[config.mk]
export PLATFORM = asap7
export DESIGN_NAME = tank_drive_ctrl
export DESIGN_NICKNAME = d
export VERILOG_FILES = /design/src/rtl/tank_drive_ctrl.sv
export SDC_FILE = /design/constraint.sdc
export NUM_CORES = 1
export LEC_CHECK = 0
export BUFFER_PORTS_ARGS = -buffer_cell BUFx2_ASAP7_75t_R
export CAP_MARGIN = 15
export CORE_MARGIN = 1
export CORE_UTILIZATION = 63
export CORNER = TC
export CTS_CLUSTER_SIZE = 25
export DETAILED_ROUTE_END_ITERATION = 12
export GPL_TIMING_DRIVEN = 0
export PLACE_DENSITY = 0.87
export SETUP_SLACK_MARGIN = 5.0
export SLEW_MARGIN = 20
export SYNTH_ARGS = -nofsm -noshare
export SYNTH_HDL_FRONTEND = slang
export SYNTH_SLANG_ARGS = --single-unit
[constraint.sdc]
# times in ps, capacitances in fF
create_clock -name frame_clk -period 1660 [get_ports frame_clk]
set_clock_uncertainty 10 [all_clocks]
set_input_delay 415 -clock frame_clk [delete_from_list [all_inputs] [get_ports frame_clk]]
set_output_delay 415 -clock frame_clk [all_outputs]
set_load 10 [all_outputs]
[src/rtl/tank_drive_ctrl.sv]
// Per-player tank motion controller: keys to terrain-following motion per frame.
// Optional macro TANK_MOTION_ACCEL_EN enables step acceleration up to STEP_MAX.
module tank_drive_ctrl #(
    parameter int          COORD_W   = 10,
    parameter int          FUEL_W    = 8,
    parameter int          FUEL_MAX  = 50,
    parameter int          X_START   = 75,
    parameter int          Y_START   = 320,
    parameter int          X_MIN     = 0,
    parameter int          X_MAX     = 639,
    parameter int          Y_MIN     = 300,
    parameter int          Y_MAX     = 349,
    parameter int          TANK_SIZE = 32,
    parameter int          SLOPE_OFS = 7,
    parameter logic [7:0]  KEY_LEFT  = 8'h04,
    parameter logic [7:0]  KEY_RIGHT = 8'h07,
    parameter int          STEP_MAX  = 3
) (
    input  logic               frame_clk,
    input  logic               Reset_n,
    input  logic [7:0]         keycode,
    input  logic               my_turn,
    input  logic               turn_start,
    input  logic               blocked,
    input  logic [1:0]         slope_r,
    input  logic [1:0]         slope_l,
    output logic [COORD_W-1:0] tank_x,
    output logic [COORD_W-1:0] tank_y,
    output logic [COORD_W-1:0] tank_y_disp,
    output logic [COORD_W-1:0] tank_s,
    output logic [COORD_W-1:0] x_motion,
    output logic [COORD_W-1:0] y_motion,
    output logic [FUEL_W-1:0]  fuel,
    output logic [1:0]         state
);

    typedef enum logic [1:0] {
        S_IDLE  = 2'b00,
        S_MOVE  = 2'b01,
        S_EMPTY = 2'b10
    } state_t;

    // Extra headroom so bound sums never wrap.
    localparam int EW = COORD_W + 2;

`ifdef TANK_MOTION_ACCEL_EN
    localparam int STEP_TOP = STEP_MAX;
`else
    localparam int STEP_TOP = 1;
`endif

    state_t             state_q, state_d;
    logic [COORD_W-1:0] x_q, x_d;
    logic [COORD_W-1:0] y_q, y_d;
    logic [COORD_W-1:0] disp_q, disp_d;
    logic [COORD_W-1:0] xm_q, xm_d;
    logic [COORD_W-1:0] ym_q, ym_d;
    logic [FUEL_W-1:0]  fuel_q, fuel_d;
    logic [COORD_W-1:0] step_q, step_d;
    logic [2:0]         run_q, run_d;

    logic               key_l, key_r, req;
    logic               r_fit_cur, r_fit_one;
    logic               l_fit_cur, l_fit_one;
    logic               mv_ok;
    logic [COORD_W-1:0] step_use;
    logic [EW-1:0]      x_ext, step_ext;
    logic signed [EW-1:0] y_sum, ymin_s, ymax_s;
    logic               on_slope;

    assign key_l = (keycode == KEY_LEFT);
    assign key_r = (keycode == KEY_RIGHT);
    assign req   = my_turn && !blocked && (fuel_q != '0);

    assign x_ext    = {2'b00, x_q};
    assign step_ext = {2'b00, step_q};

    assign r_fit_cur = (x_ext + EW'(TANK_SIZE) + step_ext) <= EW'(X_MAX);
    assign r_fit_one = (x_ext + EW'(TANK_SIZE) + EW'(1)) <= EW'(X_MAX);
    assign l_fit_cur = x_ext >= (EW'(X_MIN) + step_ext);
    assign l_fit_one = x_ext >= (EW'(X_MIN) + EW'(1));

    // Pick the step for this frame and the resulting X/Y motion.
    always_comb begin
        mv_ok    = 1'b0;
        step_use = '0;
        xm_d     = '0;
        ym_d     = '0;
        if (req && key_r) begin
            if (r_fit_cur) begin
                mv_ok    = 1'b1;
                step_use = step_q;
            end else if (r_fit_one) begin
                mv_ok    = 1'b1;
                step_use = COORD_W'(1);
            end
            if (mv_ok) begin
                xm_d = step_use;
                unique case (slope_r)
                    2'b01:   ym_d = step_use;
                    2'b10:   ym_d = -step_use;
                    default: ym_d = '0;
                endcase
            end
        end else if (req && key_l) begin
            if (l_fit_cur) begin
                mv_ok    = 1'b1;
                step_use = step_q;
            end else if (l_fit_one) begin
                mv_ok    = 1'b1;
                step_use = COORD_W'(1);
            end
            if (mv_ok) begin
                xm_d = -step_use;
                unique case (slope_l)
                    2'b01:   ym_d = -step_use;
                    2'b10:   ym_d = step_use;
                    default: ym_d = '0;
                endcase
            end
        end
    end

    assign ymin_s = EW'(Y_MIN);
    assign ymax_s = EW'(Y_MAX);
    assign y_sum  = $signed({2'b00, y_q})
                  + $signed({{2{ym_d[COORD_W-1]}}, ym_d});

    // Position, fuel and state updates for this frame.
    always_comb begin
        x_d = x_q + xm_d;
        if (y_sum < ymin_s) begin
            y_d = COORD_W'(Y_MIN);
        end else if (y_sum > ymax_s) begin
            y_d = COORD_W'(Y_MAX);
        end else begin
            y_d = y_sum[COORD_W-1:0];
        end

        if (turn_start) begin
            fuel_d = FUEL_W'(FUEL_MAX);
        end else if (mv_ok && fuel_q != '0) begin
            fuel_d = fuel_q - FUEL_W'(1);
        end else begin
            fuel_d = fuel_q;
        end

        if (mv_ok) begin
            state_d = (fuel_d == '0) ? S_EMPTY : S_MOVE;
        end else if (state_q == S_EMPTY && !turn_start) begin
            state_d = S_EMPTY;
        end else begin
            state_d = S_IDLE;
        end
    end

    // Display offset follows the slope on the side the tank last moved toward.
    always_comb begin
        on_slope = 1'b0;
        if (xm_q != '0) begin
            if (xm_q[COORD_W-1]) begin
                on_slope = (slope_l == 2'b01) || (slope_l == 2'b10);
            end else begin
                on_slope = (slope_r == 2'b01) || (slope_r == 2'b10);
            end
        end
        disp_d = on_slope ? (y_q + COORD_W'(SLOPE_OFS)) : y_q;
    end

    // Step grows every 8 consecutive moving frames; any idle frame resets it.
    always_comb begin
        step_d = COORD_W'(1);
        run_d  = '0;
        if (mv_ok) begin
            step_d = step_q;
            run_d  = run_q + 3'd1;
            if (run_q == 3'd7 && step_q < COORD_W'(STEP_TOP)) begin
                step_d = step_q + COORD_W'(1);
            end
        end
    end

    // All registered state, including the FSM, with synchronous reset.
    always_ff @(posedge frame_clk) begin
        if (!Reset_n) begin
            state_q <= S_IDLE;
            x_q     <= COORD_W'(X_START);
            y_q     <= COORD_W'(Y_START);
            disp_q  <= COORD_W'(Y_START);
            xm_q    <= '0;
            ym_q    <= '0;
            fuel_q  <= FUEL_W'(FUEL_MAX);
            step_q  <= COORD_W'(1);
            run_q   <= '0;
        end else begin
            state_q <= state_d;
            x_q     <= x_d;
            y_q     <= y_d;
            disp_q  <= disp_d;
            xm_q    <= xm_d;
            ym_q    <= ym_d;
            fuel_q  <= fuel_d;
            step_q  <= step_d;
            run_q   <= run_d;
        end
    end

    assign tank_x      = x_q;
    assign tank_y      = y_q;
    assign tank_y_disp = disp_q;
    assign tank_s      = COORD_W'(TANK_SIZE);
    assign x_motion    = xm_q;
    assign y_motion    = ym_q;
    assign fuel        = fuel_q;
    assign state       = state_q;

endmodule

==> results.sh, run 1 <==
export IMPL_outcome="finished, final reports clean"
export IMPL_ys_warn_count=1
export IMPL_final_core_util_pct=72.8
export IMPL_cellPowerDensity_mw_per_mm2=1030
export IMPL_pwr_share_clk_pct=30.3
export IMPL_synth_seq_cells=73
export IMPL_viasPerCell=7.77
export IMPL_drv_slew=0
export IMPL_final_antenna_net_count=0
export IMPL_synth_ff_type="DFFHQNx1"
export IMPL_setup_viol=0
export IMPL_ir_drop_v=0.000570
export IMPL_coreArea_um2=132
export IMPL_p_sw_share_pct=28.9
export IMPL_die_x_um=13.7
export IMPL_seq_area_um2=21.3
export IMPL_detail_route_wl_per_cell_um=2.19
export IMPL_ys_seq_area_share_pct=24.7
export IMPL_clockBufferDepth=2
export IMPL_io_pin_count=87
export IMPL_yosysUniqueCellTypes=48
export IMPL_vias=7087
export IMPL_fin_crit_sh_pct=65.1
export IMPL_cts_made_buffers=9
export IMPL_switching_power_uw=28.5
export IMPL_power_frac_seq_pct=53.7
export IMPL_drtIter0Drc=233
export IMPL_rows=42
export IMPL_start_kind="primary input"
export IMPL_ctsHtreeMaxLevel=3
export IMPL_syn_instance_count=727
export IMPL_hold_class="reg2reg"
export IMPL_num_nets_final=847
export IMPL_insertion_delay_ps=65
export IMPL_synthXorXnorAreaFrac_pct=9.39
export IMPL_syn_mean_instance_area_um2=0.118
export IMPL_layout_drive_gt1_share_pct=39.3
export IMPL_drcViolationCount=0
export IMPL_end_kind="flop"
export IMPL_syn2layout_area_growth_pct=11.4
export IMPL_cts_hold_buf=0
export IMPL_period_needed_ps=1080
export IMPL_synth_compound_area_share_pct=26.0
export IMPL_comb_power_share_pct=16.0
export IMPL_synth_area_leaders="DFFHQNx1 25%, XNOR2x2 7.3%, AND2x2 5.3%, INVx1 5.0%, AND3x1 4.8%"
export IMPL_grt_pass1_vias=6419
export IMPL_grt_max_degree=12
export IMPL_die_y_um=13.7
export IMPL_synth_simple_area_share_pct=26.6
export IMPL_cp_arrival_ps=1121
export IMPL_synth_area_leader_cell="DFFHQNx1"
export IMPL_setup_tns_ps=0
export IMPL_yosysTopAreaCellShare_pct=24.7
export IMPL_routed_wl_mm=1.99
export IMPL_clkTransAtPathRegs_ps=22
export IMPL_antenna_cells=0
export IMPL_required_ps=1701
export IMPL_synthArstFlopShare_pct=0
export IMPL_nFillCells=690
export IMPL_max_freq_mhz=926
export IMPL_grt_overflow_total=0
export IMPL_grt_pass1_wl_mm=3.07
export IMPL_cts_sinks=73
export IMPL_power_leakage_uw=0.100
export IMPL_cp_max_fo=10
export IMPL_cts_setup_buffers=0
export IMPL_tightest_slew_ps=77.8
export IMPL_cts_resized=0
export IMPL_path_class="in2reg"
export IMPL_io_buffer_count=76
export IMPL_synthAdderAreaFrac_pct=2.71
export IMPL_hold_viol_final=0
export IMPL_synth_comb_area_leader="simple AND/OR/NAND/NOR gates"
export IMPL_place_congestion=0.662
export IMPL_dr_pass1_iters=4
export IMPL_intPower_uw=70.1
export IMPL_ctsRootBufferMaster="BUFx4"
export IMPL_multi_input_area_um2=55.7
export IMPL_cts_tree="done"
export IMPL_netlist_area_um2=86.1
export IMPL_max_slew_margin_pct=75.7
export IMPL_start_util_pct=65.4
export IMPL_die_area_um2=187
export IMPL_rsz0062_at_grt="false"
export IMPL_grt_usage_pct=12.6
export IMPL_dp_hpwl_mm=1.60
export IMPL_max_cap_violations=0
==> cell usage in the layout, fill, tap and decap left out, drive strengths merged <==
cell type / n
INV: 106
OA33: 1
MAJ: 10
AND5: 4
AOI211: 2
OA21: 24
DFFHQN: 73
AOI21: 18
BUF: 141
AO32: 21
AOI22: 8
NAND2: 39
TIELO: 11
OAI21: 17
OAI22: 4
AO221: 10
AND3: 47
NOR3: 4
OA22: 6
TIEHI: 2
AND4: 15
AO22: 7
XOR2: 7
AOI221: 2
OR5: 1
OA211: 8
OR3: 32
AO31: 4
AO33: 1
FA: 5
OR4: 13
XNOR2: 43
OA31: 8
NOR2: 23
AND2: 53
AO21: 42
OR2: 11
NAND3: 5
==> power groups by stage <==
stage          registers, uW  logic [uW]  clock network (uW)
2_1_floorplan           55.1        13.0                   0
3_3_place_gp            55.1        15.6                   0
3_5_place_dp            55.1        15.8                   0
4_1_cts                 53.0        15.8                30.3
5_1_grt                 53.0        16.4                31.8
6_report                53.0        15.8                29.9
==> cell usage after synthesis, drive strengths merged (2+ instances only) <==
master / instances
AOI211: 2
AO22: 7
AO32: 21
OR4: 13
OAI21: 17
DFFHQN: 73
OA211: 8
AND5: 4
OR2: 11
AO21: 42
NOR2: 23
AOI22: 8
OA31: 8
FA: 5
AOI221: 2
AO221: 10
XOR2: 7
XNOR2: 43
OAI22: 4
INV: 103
NAND2: 39
MAJ: 10
AND4: 15
AND3: 47
AO31: 4
OR3: 32
BUF: 54
NOR3: 4
OA21: 24
AOI21: 18
OA22: 6
NAND3: 5
AND2: 53
==> final cells by class <==
class                      instances  area share, %
buffer                            54           4.64
multi-input combinational        495           58.1
sequential                        73           22.2
timing repair buffer              76           5.78
clock inverter                     3          0.228
tap                               84           2.56
inverter                         103           4.76
tie                               13          0.593
clock buffer                      11           1.16
==> per-stage QoR <==
step	cells	total power (uW)	instance area [um^2]	hold slack (ps)	setup WS, ps
4_1_cts	912	99.0	95.9	55.0	588
6_report	912	98.7	95.9	55.0	580
3_5_place_dp	898	70.9	94.5	54.9	517
3_3_place_gp	898	70.7	94.5	53.1	523
5_1_grt	912	101	95.9	56.8	572
2_1_floorplan	738	68.1	86.5	51.3	579
==> cells by family (layout without fill, tap and decap cells) <==
family,count (synthesis),after routing
buffers and inverters,157,247
AO/OA/AOI/OAI,183,183
flip-flops,73,73
adder cells (fa/ha/maj),15,15
AND/OR/NAND/NOR,247,247
other,2,13
XOR/XNOR,50,50
==> routing by layer <==
| layer | wire length [um] | vias to the layer above | share of wire, % | global-route usage, % |
|---|---|---|---|---|
| M1 | - | 2663 | - | - |
| M2 | 602 | 3639 | 30 | 25.3 |
| M3 | 1020 | 677 | 51 | 27.3 |
| M4 | 283 | 108 | 14 | 4.26 |
| M5 | 90 | 0 | 4.5 | 4.16 |
| M6 | 0 | 0 | 0 | 0 |
| M7 | 0 | - | 0 | 0 |
==> worst max-delay path: stages <==
cell     delay, ps
BUFx2           15
OR4x1           37
OR3x1           32
OR4x1           43
OR3x1           31
BUFx2           31
AOI21x1         26
BUFx2           38
AO21x1          28
BUFx2           37
AO21x1          38
AND2x2          29
FAx1            17
INVx1           18
FAx1            19
INVx1           18
FAx1            20
INVx1           17
FAx1            27
MAJx2           39
MAJx2           31
MAJx2           29
MAJx2           30
XNOR2x2         29
AND2x2          19
==> registers in the layout, indices dropped and copies added, names as in the netlist <==
name	flops
tank_y	10
step_q	10
tank_y_disp	10
tank_x	10
y_motion	10
fuel	8
state	2
x_motion	10
run_q	3
==> path summary, 6_finish.rpt <==
path	start	end	slack (ps)	cells after the start
setup / recovery	keycode[5]	tank_x[9]	580	25
hold / removal	run_q[0]	run_q[0]	55	1
setup reg to reg	step_q[4]	tank_x[9]	802	26
hold reg to reg	run_q[0]	run_q[0]	55	1
Note: power is estimated with default switching activity, not from simulation.
==> run 2, diff against run 1 <==
--- a/config.mk
+++ b/config.mk
@@ -8,12 +8,12 @@
 export BUFFER_PORTS_ARGS = -buffer_cell BUFx2_ASAP7_75t_R
 export CAP_MARGIN = 15
 export CORE_MARGIN = 1
-export CORE_UTILIZATION = 63
+export CORE_UTILIZATION = 59
 export CORNER = TC
 export CTS_CLUSTER_SIZE = 25
 export DETAILED_ROUTE_END_ITERATION = 12
 export GPL_TIMING_DRIVEN = 0
-export PLACE_DENSITY = 0.87
+export PLACE_DENSITY = 0.83
 export SETUP_SLACK_MARGIN = 5.0
 export SLEW_MARGIN = 20
 export SYNTH_ARGS = -nofsm -noshare
==> constraint.sdc (replaced) <==
# times in ps, capacitances in fF
create_clock -name frame_clk -period 1040 [get_ports frame_clk]
set_clock_uncertainty 10 [all_clocks]
set_input_delay 260 -clock frame_clk [delete_from_list [all_inputs] [get_ports frame_clk]]
set_output_delay 260 -clock frame_clk [all_outputs]
set_load 10 [all_outputs]
==> results.sh, run 2 (synthesis results as in run 1) <==
export IMPL_design_area_um2=97.4
export IMPL_antenna_cells=0
export IMPL_final_cell_mix="115 x BUFx2, 99 x INVx1, 73 x DFFHQNx1, 52 x AND2x2, 47 x AND3x1"
export IMPL_io_buffer_count=76
export IMPL_pwr_share_clk_pct=43.5
export IMPL_grt_pass1_wl_mm=3.06
export IMPL_period_needed_ps=917
export IMPL_start_util_pct=60.2
export IMPL_ir_drop_v=0.000717
export IMPL_grt_pass1_vias=6337
export IMPL_ctsRootBufferMaster="BUFx4"
export IMPL_grt_overflow_total=0
export IMPL_viasPerCell=7.62
export IMPL_tightest_slew_ps=80.9
export IMPL_layout_commonest_cell="BUFx2"
export IMPL_wl_m2_um=653
export IMPL_cts_made_buffers=9
export IMPL_wl_m3_mm=1.01
export IMPL_comb_power_share_pct=13.0
export IMPL_power_leakage_uw=0.103
export IMPL_vias=6984
export IMPL_intPower_uw=146
export IMPL_coreArea_um2=143
export IMPL_outcome="finished, final reports clean"
export IMPL_path_class="in2reg"
export IMPL_setup_viol=0
export IMPL_grt_usage_pct=12.2
export IMPL_final_antenna_net_count=0
export IMPL_power_frac_seq_pct=43.5
export IMPL_cp_max_fo=10
export IMPL_syn2layout_area_growth_pct=13.2
export IMPL_dp_cells=902
export IMPL_cts_sinks=73
export IMPL_cellPowerDensity_mw_per_mm2=1990
export IMPL_cts_tree="done"
export IMPL_die_y_um=14.1
export IMPL_detail_route_wl_per_cell_um=2.15
export IMPL_setup_tns_ps=0
export IMPL_die_area_um2=198
export IMPL_required_ps=1082
export IMPL_hold_class="reg2reg"
export IMPL_dr_pass1_iters=4
export IMPL_ctsHtreeMaxLevel=3
export IMPL_hold_viol_final=0
export IMPL_cts_hold_buf=0
export IMPL_layout_drive_gt1_share_pct=39.3
export IMPL_fin_crit_sh_pct=88.2
export IMPL_die_x_um=14.1
export IMPL_cts_setup_buffers=0
export IMPL_cp_arrival_ps=959
export IMPL_rsz0062_at_grt="false"
export IMPL_cts_resized=0
export IMPL_routed_wl_mm=1.97
export IMPL_nFillCells=734
export IMPL_io_pin_count=87
export IMPL_place_congestion=0.644
export IMPL_max_cap_violations=0
export IMPL_hold_ws_ps=53.8
export IMPL_start_kind="primary input"
export IMPL_stdcell_count=917
export IMPL_dp_hpwl_mm=1.55
export IMPL_switching_power_uw=47.9
export IMPL_p_sw_share_pct=24.7
export IMPL_max_slew_margin_pct=74.7
export IMPL_drtIter0Drc=186
export IMPL_rows=44
export IMPL_insertion_delay_ps=66
export IMPL_drcViolationCount=0
export IMPL_route_m4_wl_um=215
export IMPL_clkTransAtPathRegs_ps=24
export IMPL_num_nets_final=847
export IMPL_placed_area_um2=94.7
export IMPL_clockBufferDepth=2
export IMPL_grt_max_degree=13
export IMPL_p_total_uw=194
export IMPL_max_freq_mhz=1090
export IMPL_drv_slew=0
export IMPL_end_kind="flop"
-- run 2: changes by cell type in the layout (fill, tap and decap cells not counted) --
cell,previous run,this run
BUFx10,0,2
BUFx2,116,115
INVx3,3,0
BUFx24,0,3
-- run 2: per-layer routing --
metal / track usage [%] / share of wire, %
M7: 0 / 0
M6: 0 / 0
M5: 4.12 / 4.7
M4: 2.69 / 11
M3: 26.2 / 51
M2: 25.9 / 33
-- run 2: final cells by class --
class | instances | area [um^2] | share of cell area (%)
sequential | 73 | 21.3 | 21.9
inverter | 103 | 4.56 | 4.68
multi-input combinational | 495 | 55.7 | 57.2
buffer | 54 | 4.45 | 4.57
timing repair buffer | 76 | 5.54 | 5.69
clock buffer | 15 | 2.76 | 2.83
tap | 88 | 2.57 | 2.63
tie | 13 | 0.569 | 0.584
-- run 2: metrics by stage --
stage | setup WS (ps) | util, %
floorplan | 114 | -
global placement | 65.0 | 66.2
detailed placement | 57.6 | 66.2
CTS | 128 | 68.1
global route | 110 | 68.1
finish | 123 | 68.1
-- run 2: power groups by stage --
stage	Sequential (uW)	Clock (uW)	Combinational, uW
floorplan	87.9	0	20.8
global placement	88.0	0	24.9
detailed placement	88.0	0	25.1
CTS	84.5	84.8	25.2
global route	84.6	87.4	26.1
finish	84.5	84.6	25.2
-- run 2: final timing paths --
check	startpoint	endpoint	slack, ps	cells after the start
max	keycode[5]	tank_x[9]	123	25
min	run_q[0]	run_q[0]	54	1
max reg2reg	step_q[4]	tank_x[9]	176	26
min reg2reg	run_q[0]	run_q[0]	54	1
-- run 2: critical path: stages --
cell and delay [ps]:
BUFx2 15, OR4x1 36, OR3x1 29, OR4x1 41
OR3x1 30, BUFx2 31, AOI21x1 25, BUFx2 38
AO21x1 28, BUFx2 39, AO21x1 38, AND2x2 29
FAx1 16, INVx1 18, FAx1 19, INVx1 18
FAx1 20, INVx1 17, FAx1 27, MAJx2 39
MAJx2 31, MAJx2 29, MAJx2 30, XNOR2x2 30
AND2x2 19
==> run 3, diff against run 2 <==
--- a/config.mk
+++ b/config.mk
@@ -8,12 +8,14 @@
 export BUFFER_PORTS_ARGS = -buffer_cell BUFx2_ASAP7_75t_R
 export CAP_MARGIN = 15
 export CORE_MARGIN = 1
-export CORE_UTILIZATION = 59
+export CORE_UTILIZATION = 60
 export CORNER = TC
+export CTS_BUF_LIST = BUFx4_ASAP7_75t_R BUFx8_ASAP7_75t_R
 export CTS_CLUSTER_SIZE = 25
 export DETAILED_ROUTE_END_ITERATION = 12
 export GPL_TIMING_DRIVEN = 0
-export PLACE_DENSITY = 0.83
+export PLACE_DENSITY = 0.84
+export REMOVE_ABC_BUFFERS = 1
 export SETUP_SLACK_MARGIN = 5.0
 export SLEW_MARGIN = 20
 export SYNTH_ARGS = -nofsm -noshare
==> results.sh, run 3 (synthesis results as in run 1) <==
export IMPL_setup_viol=0
export IMPL_viasPerCell=7.73
export IMPL_clockBufferDepth=2
export IMPL_hold_viol_final=0
export IMPL_wl_m2_um=587
export IMPL_cts_tree="done"
export IMPL_layout_commonest_cell="INVx1"
export IMPL_max_stage_delay_ps=115
export IMPL_r2r_end="tank_x[8]"
export IMPL_start_util_pct=60.7
export IMPL_r2r_start="tank_x[6]"
export IMPL_dr_pass1_iters=4
export IMPL_wl_m3_um=926
export IMPL_ctsRootBufferMaster="BUFx4"
export IMPL_dp_hpwl_mm=1.39
export IMPL_insertion_delay_ps=65
export IMPL_start_kind="flop"
export IMPL_die_y_um=14.0
export IMPL_cts_resized=0
export IMPL_r2r_slack_ps=88
export IMPL_stdcell_count=863
export IMPL_tightest_slew_ps=176
export IMPL_crit_family="compound AO/OA/AOI/OAI gates"
export IMPL_grt_usage_pct=11.0
export IMPL_period_needed_ps=952
export IMPL_grt_pass1_vias=6117
export IMPL_min_to="run_q[0]"
export IMPL_final_cell_mix="99 x INVx1, 76 x BUFx2, 73 x DFFHQNx1, 52 x AND2x2, 47 x AND3x1"
export IMPL_max_freq_mhz=1050
export IMPL_grt_overflow_total=0
export IMPL_place_congestion=0.615
export IMPL_cts_setup_buffers=0
export IMPL_die_x_um=14.0
export IMPL_hold_ws_ps=53.9
export IMPL_layout_drive_gt1_share_pct=35.1
export IMPL_vias=6673
export IMPL_cts_made_buffers=9
export IMPL_path_cells="XOR2x2 -> NAND3x1 -> AOI221x1 -> OR3x1 -> AND2x2 -> AO32x1 -> AO21x2 -> AO21x1 -> AO21x1 -> AND2x2 -> FAx1 -> INVx1 -> FAx1 -> INVx1 -> FAx1 -> INVx1 -> FAx1 -> INVx1 -> FAx1 -> MAJx2 -> MAJx2 -> XNOR2x2 -> AND2x2"
export IMPL_routed_wl_mm=1.77
export IMPL_path_class="reg2reg"
export IMPL_clkTransAtPathRegs_ps=25
export IMPL_cts_hold_buf=0
export IMPL_outcome="finished, final reports clean"
export IMPL_grt_max_degree=49
export IMPL_coreArea_um2=142
export IMPL_power_leakage_uw=0.0918
export IMPL_io_pin_count=87
export IMPL_end_kind="flop"
export IMPL_drv_slew=0
export IMPL_cp_arrival_ps=1003
export IMPL_max_slew_margin_pct=44.9
export IMPL_ctsHtreeMaxLevel=3
export IMPL_cts_sinks=73
export IMPL_max_cap_violations=0
export IMPL_final_antenna_net_count=0
export IMPL_ir_drop_v=0.000549
export IMPL_antenna_cells=0
export IMPL_fin_crit_sh_pct=91.5
export IMPL_rsz0062_at_grt="false"
export IMPL_cpMostUsedCell="FAx1"
export IMPL_detail_route_wl_per_cell_um=2.06
export IMPL_hp_start="run_q[0]"
export IMPL_critPathSlowestCell="DFFHQNx1"
export IMPL_drcViolationCount=0
export IMPL_setup_tns_ps=0
export IMPL_hold_class="reg2reg"
export IMPL_io_buffer_count=76
export IMPL_rows=44
export IMPL_drtIter0Drc=174
export IMPL_cp_max_fo=21
export IMPL_cellPowerDensity_mw_per_mm2=1730
export IMPL_die_area_um2=195
export IMPL_dp_cells=848
export IMPL_path_buf_inv=4
export IMPL_grt_pass1_wl_mm=2.81
export IMPL_holdPathStages=1
export IMPL_ff2ff_path_depth=23
export IMPL_route_m4_wl_um=177
export IMPL_syn2layout_area_growth_pct=6.52
export IMPL_num_nets_final=793
export IMPL_required_ps=1091
==> run 3: where the power goes <==
group	switching, uW	total [uW]	leakage [uW]	internal, uW
Clock	30.2	50.8	0.00172	20.6
Sequential	1.54	85.1	0.0160	83.6
Combinational	15.1	23.0	0.0740	7.83
==> run 3: worst reg2reg max path: cells and delay by family, from the launching register on <==
family                   cells  stage delay (ps)
flip-flops                   1              115
adder cells (fa/ha/maj)      7              203
XOR/XNOR                     2              100
AND/OR/NAND/NOR              5              140
AO/OA/AOI/OAI                5              303
buffers and inverters        4               76
==> run 3: metal layers <==
| metal | GRT usage, % | part of all wire, % | vias to the layer above |
|---|---|---|---|
| M7 | 0 | 0 | - |
| M3 | 24.3 | 52 | 471 |
| M6 | 0 | 0 | 0 |
| M5 | 4.29 | 4.6 | 2 |
| M4 | 2.21 | 10 | 90 |
| M1 | - | - | 2555 |
| M2 | 22.4 | 33 | 3555 |
==> run 3: area by class of cell <==
class                      count  area [um^2]
fill                         747         50.1
inverter                     103         4.56
clock inverter                 5        0.379
tap                           88         2.57
sequential                    73         21.3
multi-input combinational    495         55.7
tie                           13        0.569
clock buffer                  10         1.09
timing repair buffer          76         5.54
==> run 3: per-stage QoR <==
stage	cell area, um^2	utilization (%)	power, uW	setup WS (ps)
2_1_floorplan	82.1	-	107	94.0
3_3_place_gp	90.2	63.6	111	36.9
3_5_place_dp	90.2	63.6	112	26.5
4_1_cts	91.7	64.7	159	96.8
5_1_grt	91.7	64.7	163	62.4
6_report	91.7	64.7	159	88.0
==> run 3: how the worst max path moves through the flow <==
stage                          start        end  slack, ps  cells after the start
after floorplan           keycode[5]  tank_x[9]         94                     21
after global placement    keycode[5]  tank_x[9]         37                     22
after detailed placement  keycode[5]  tank_x[9]         26                     22
after CTS                 keycode[5]  tank_x[9]         97                     22
after global routing       tank_x[6]  tank_x[8]         62                     23
final                      tank_x[6]  tank_x[8]         88                     23
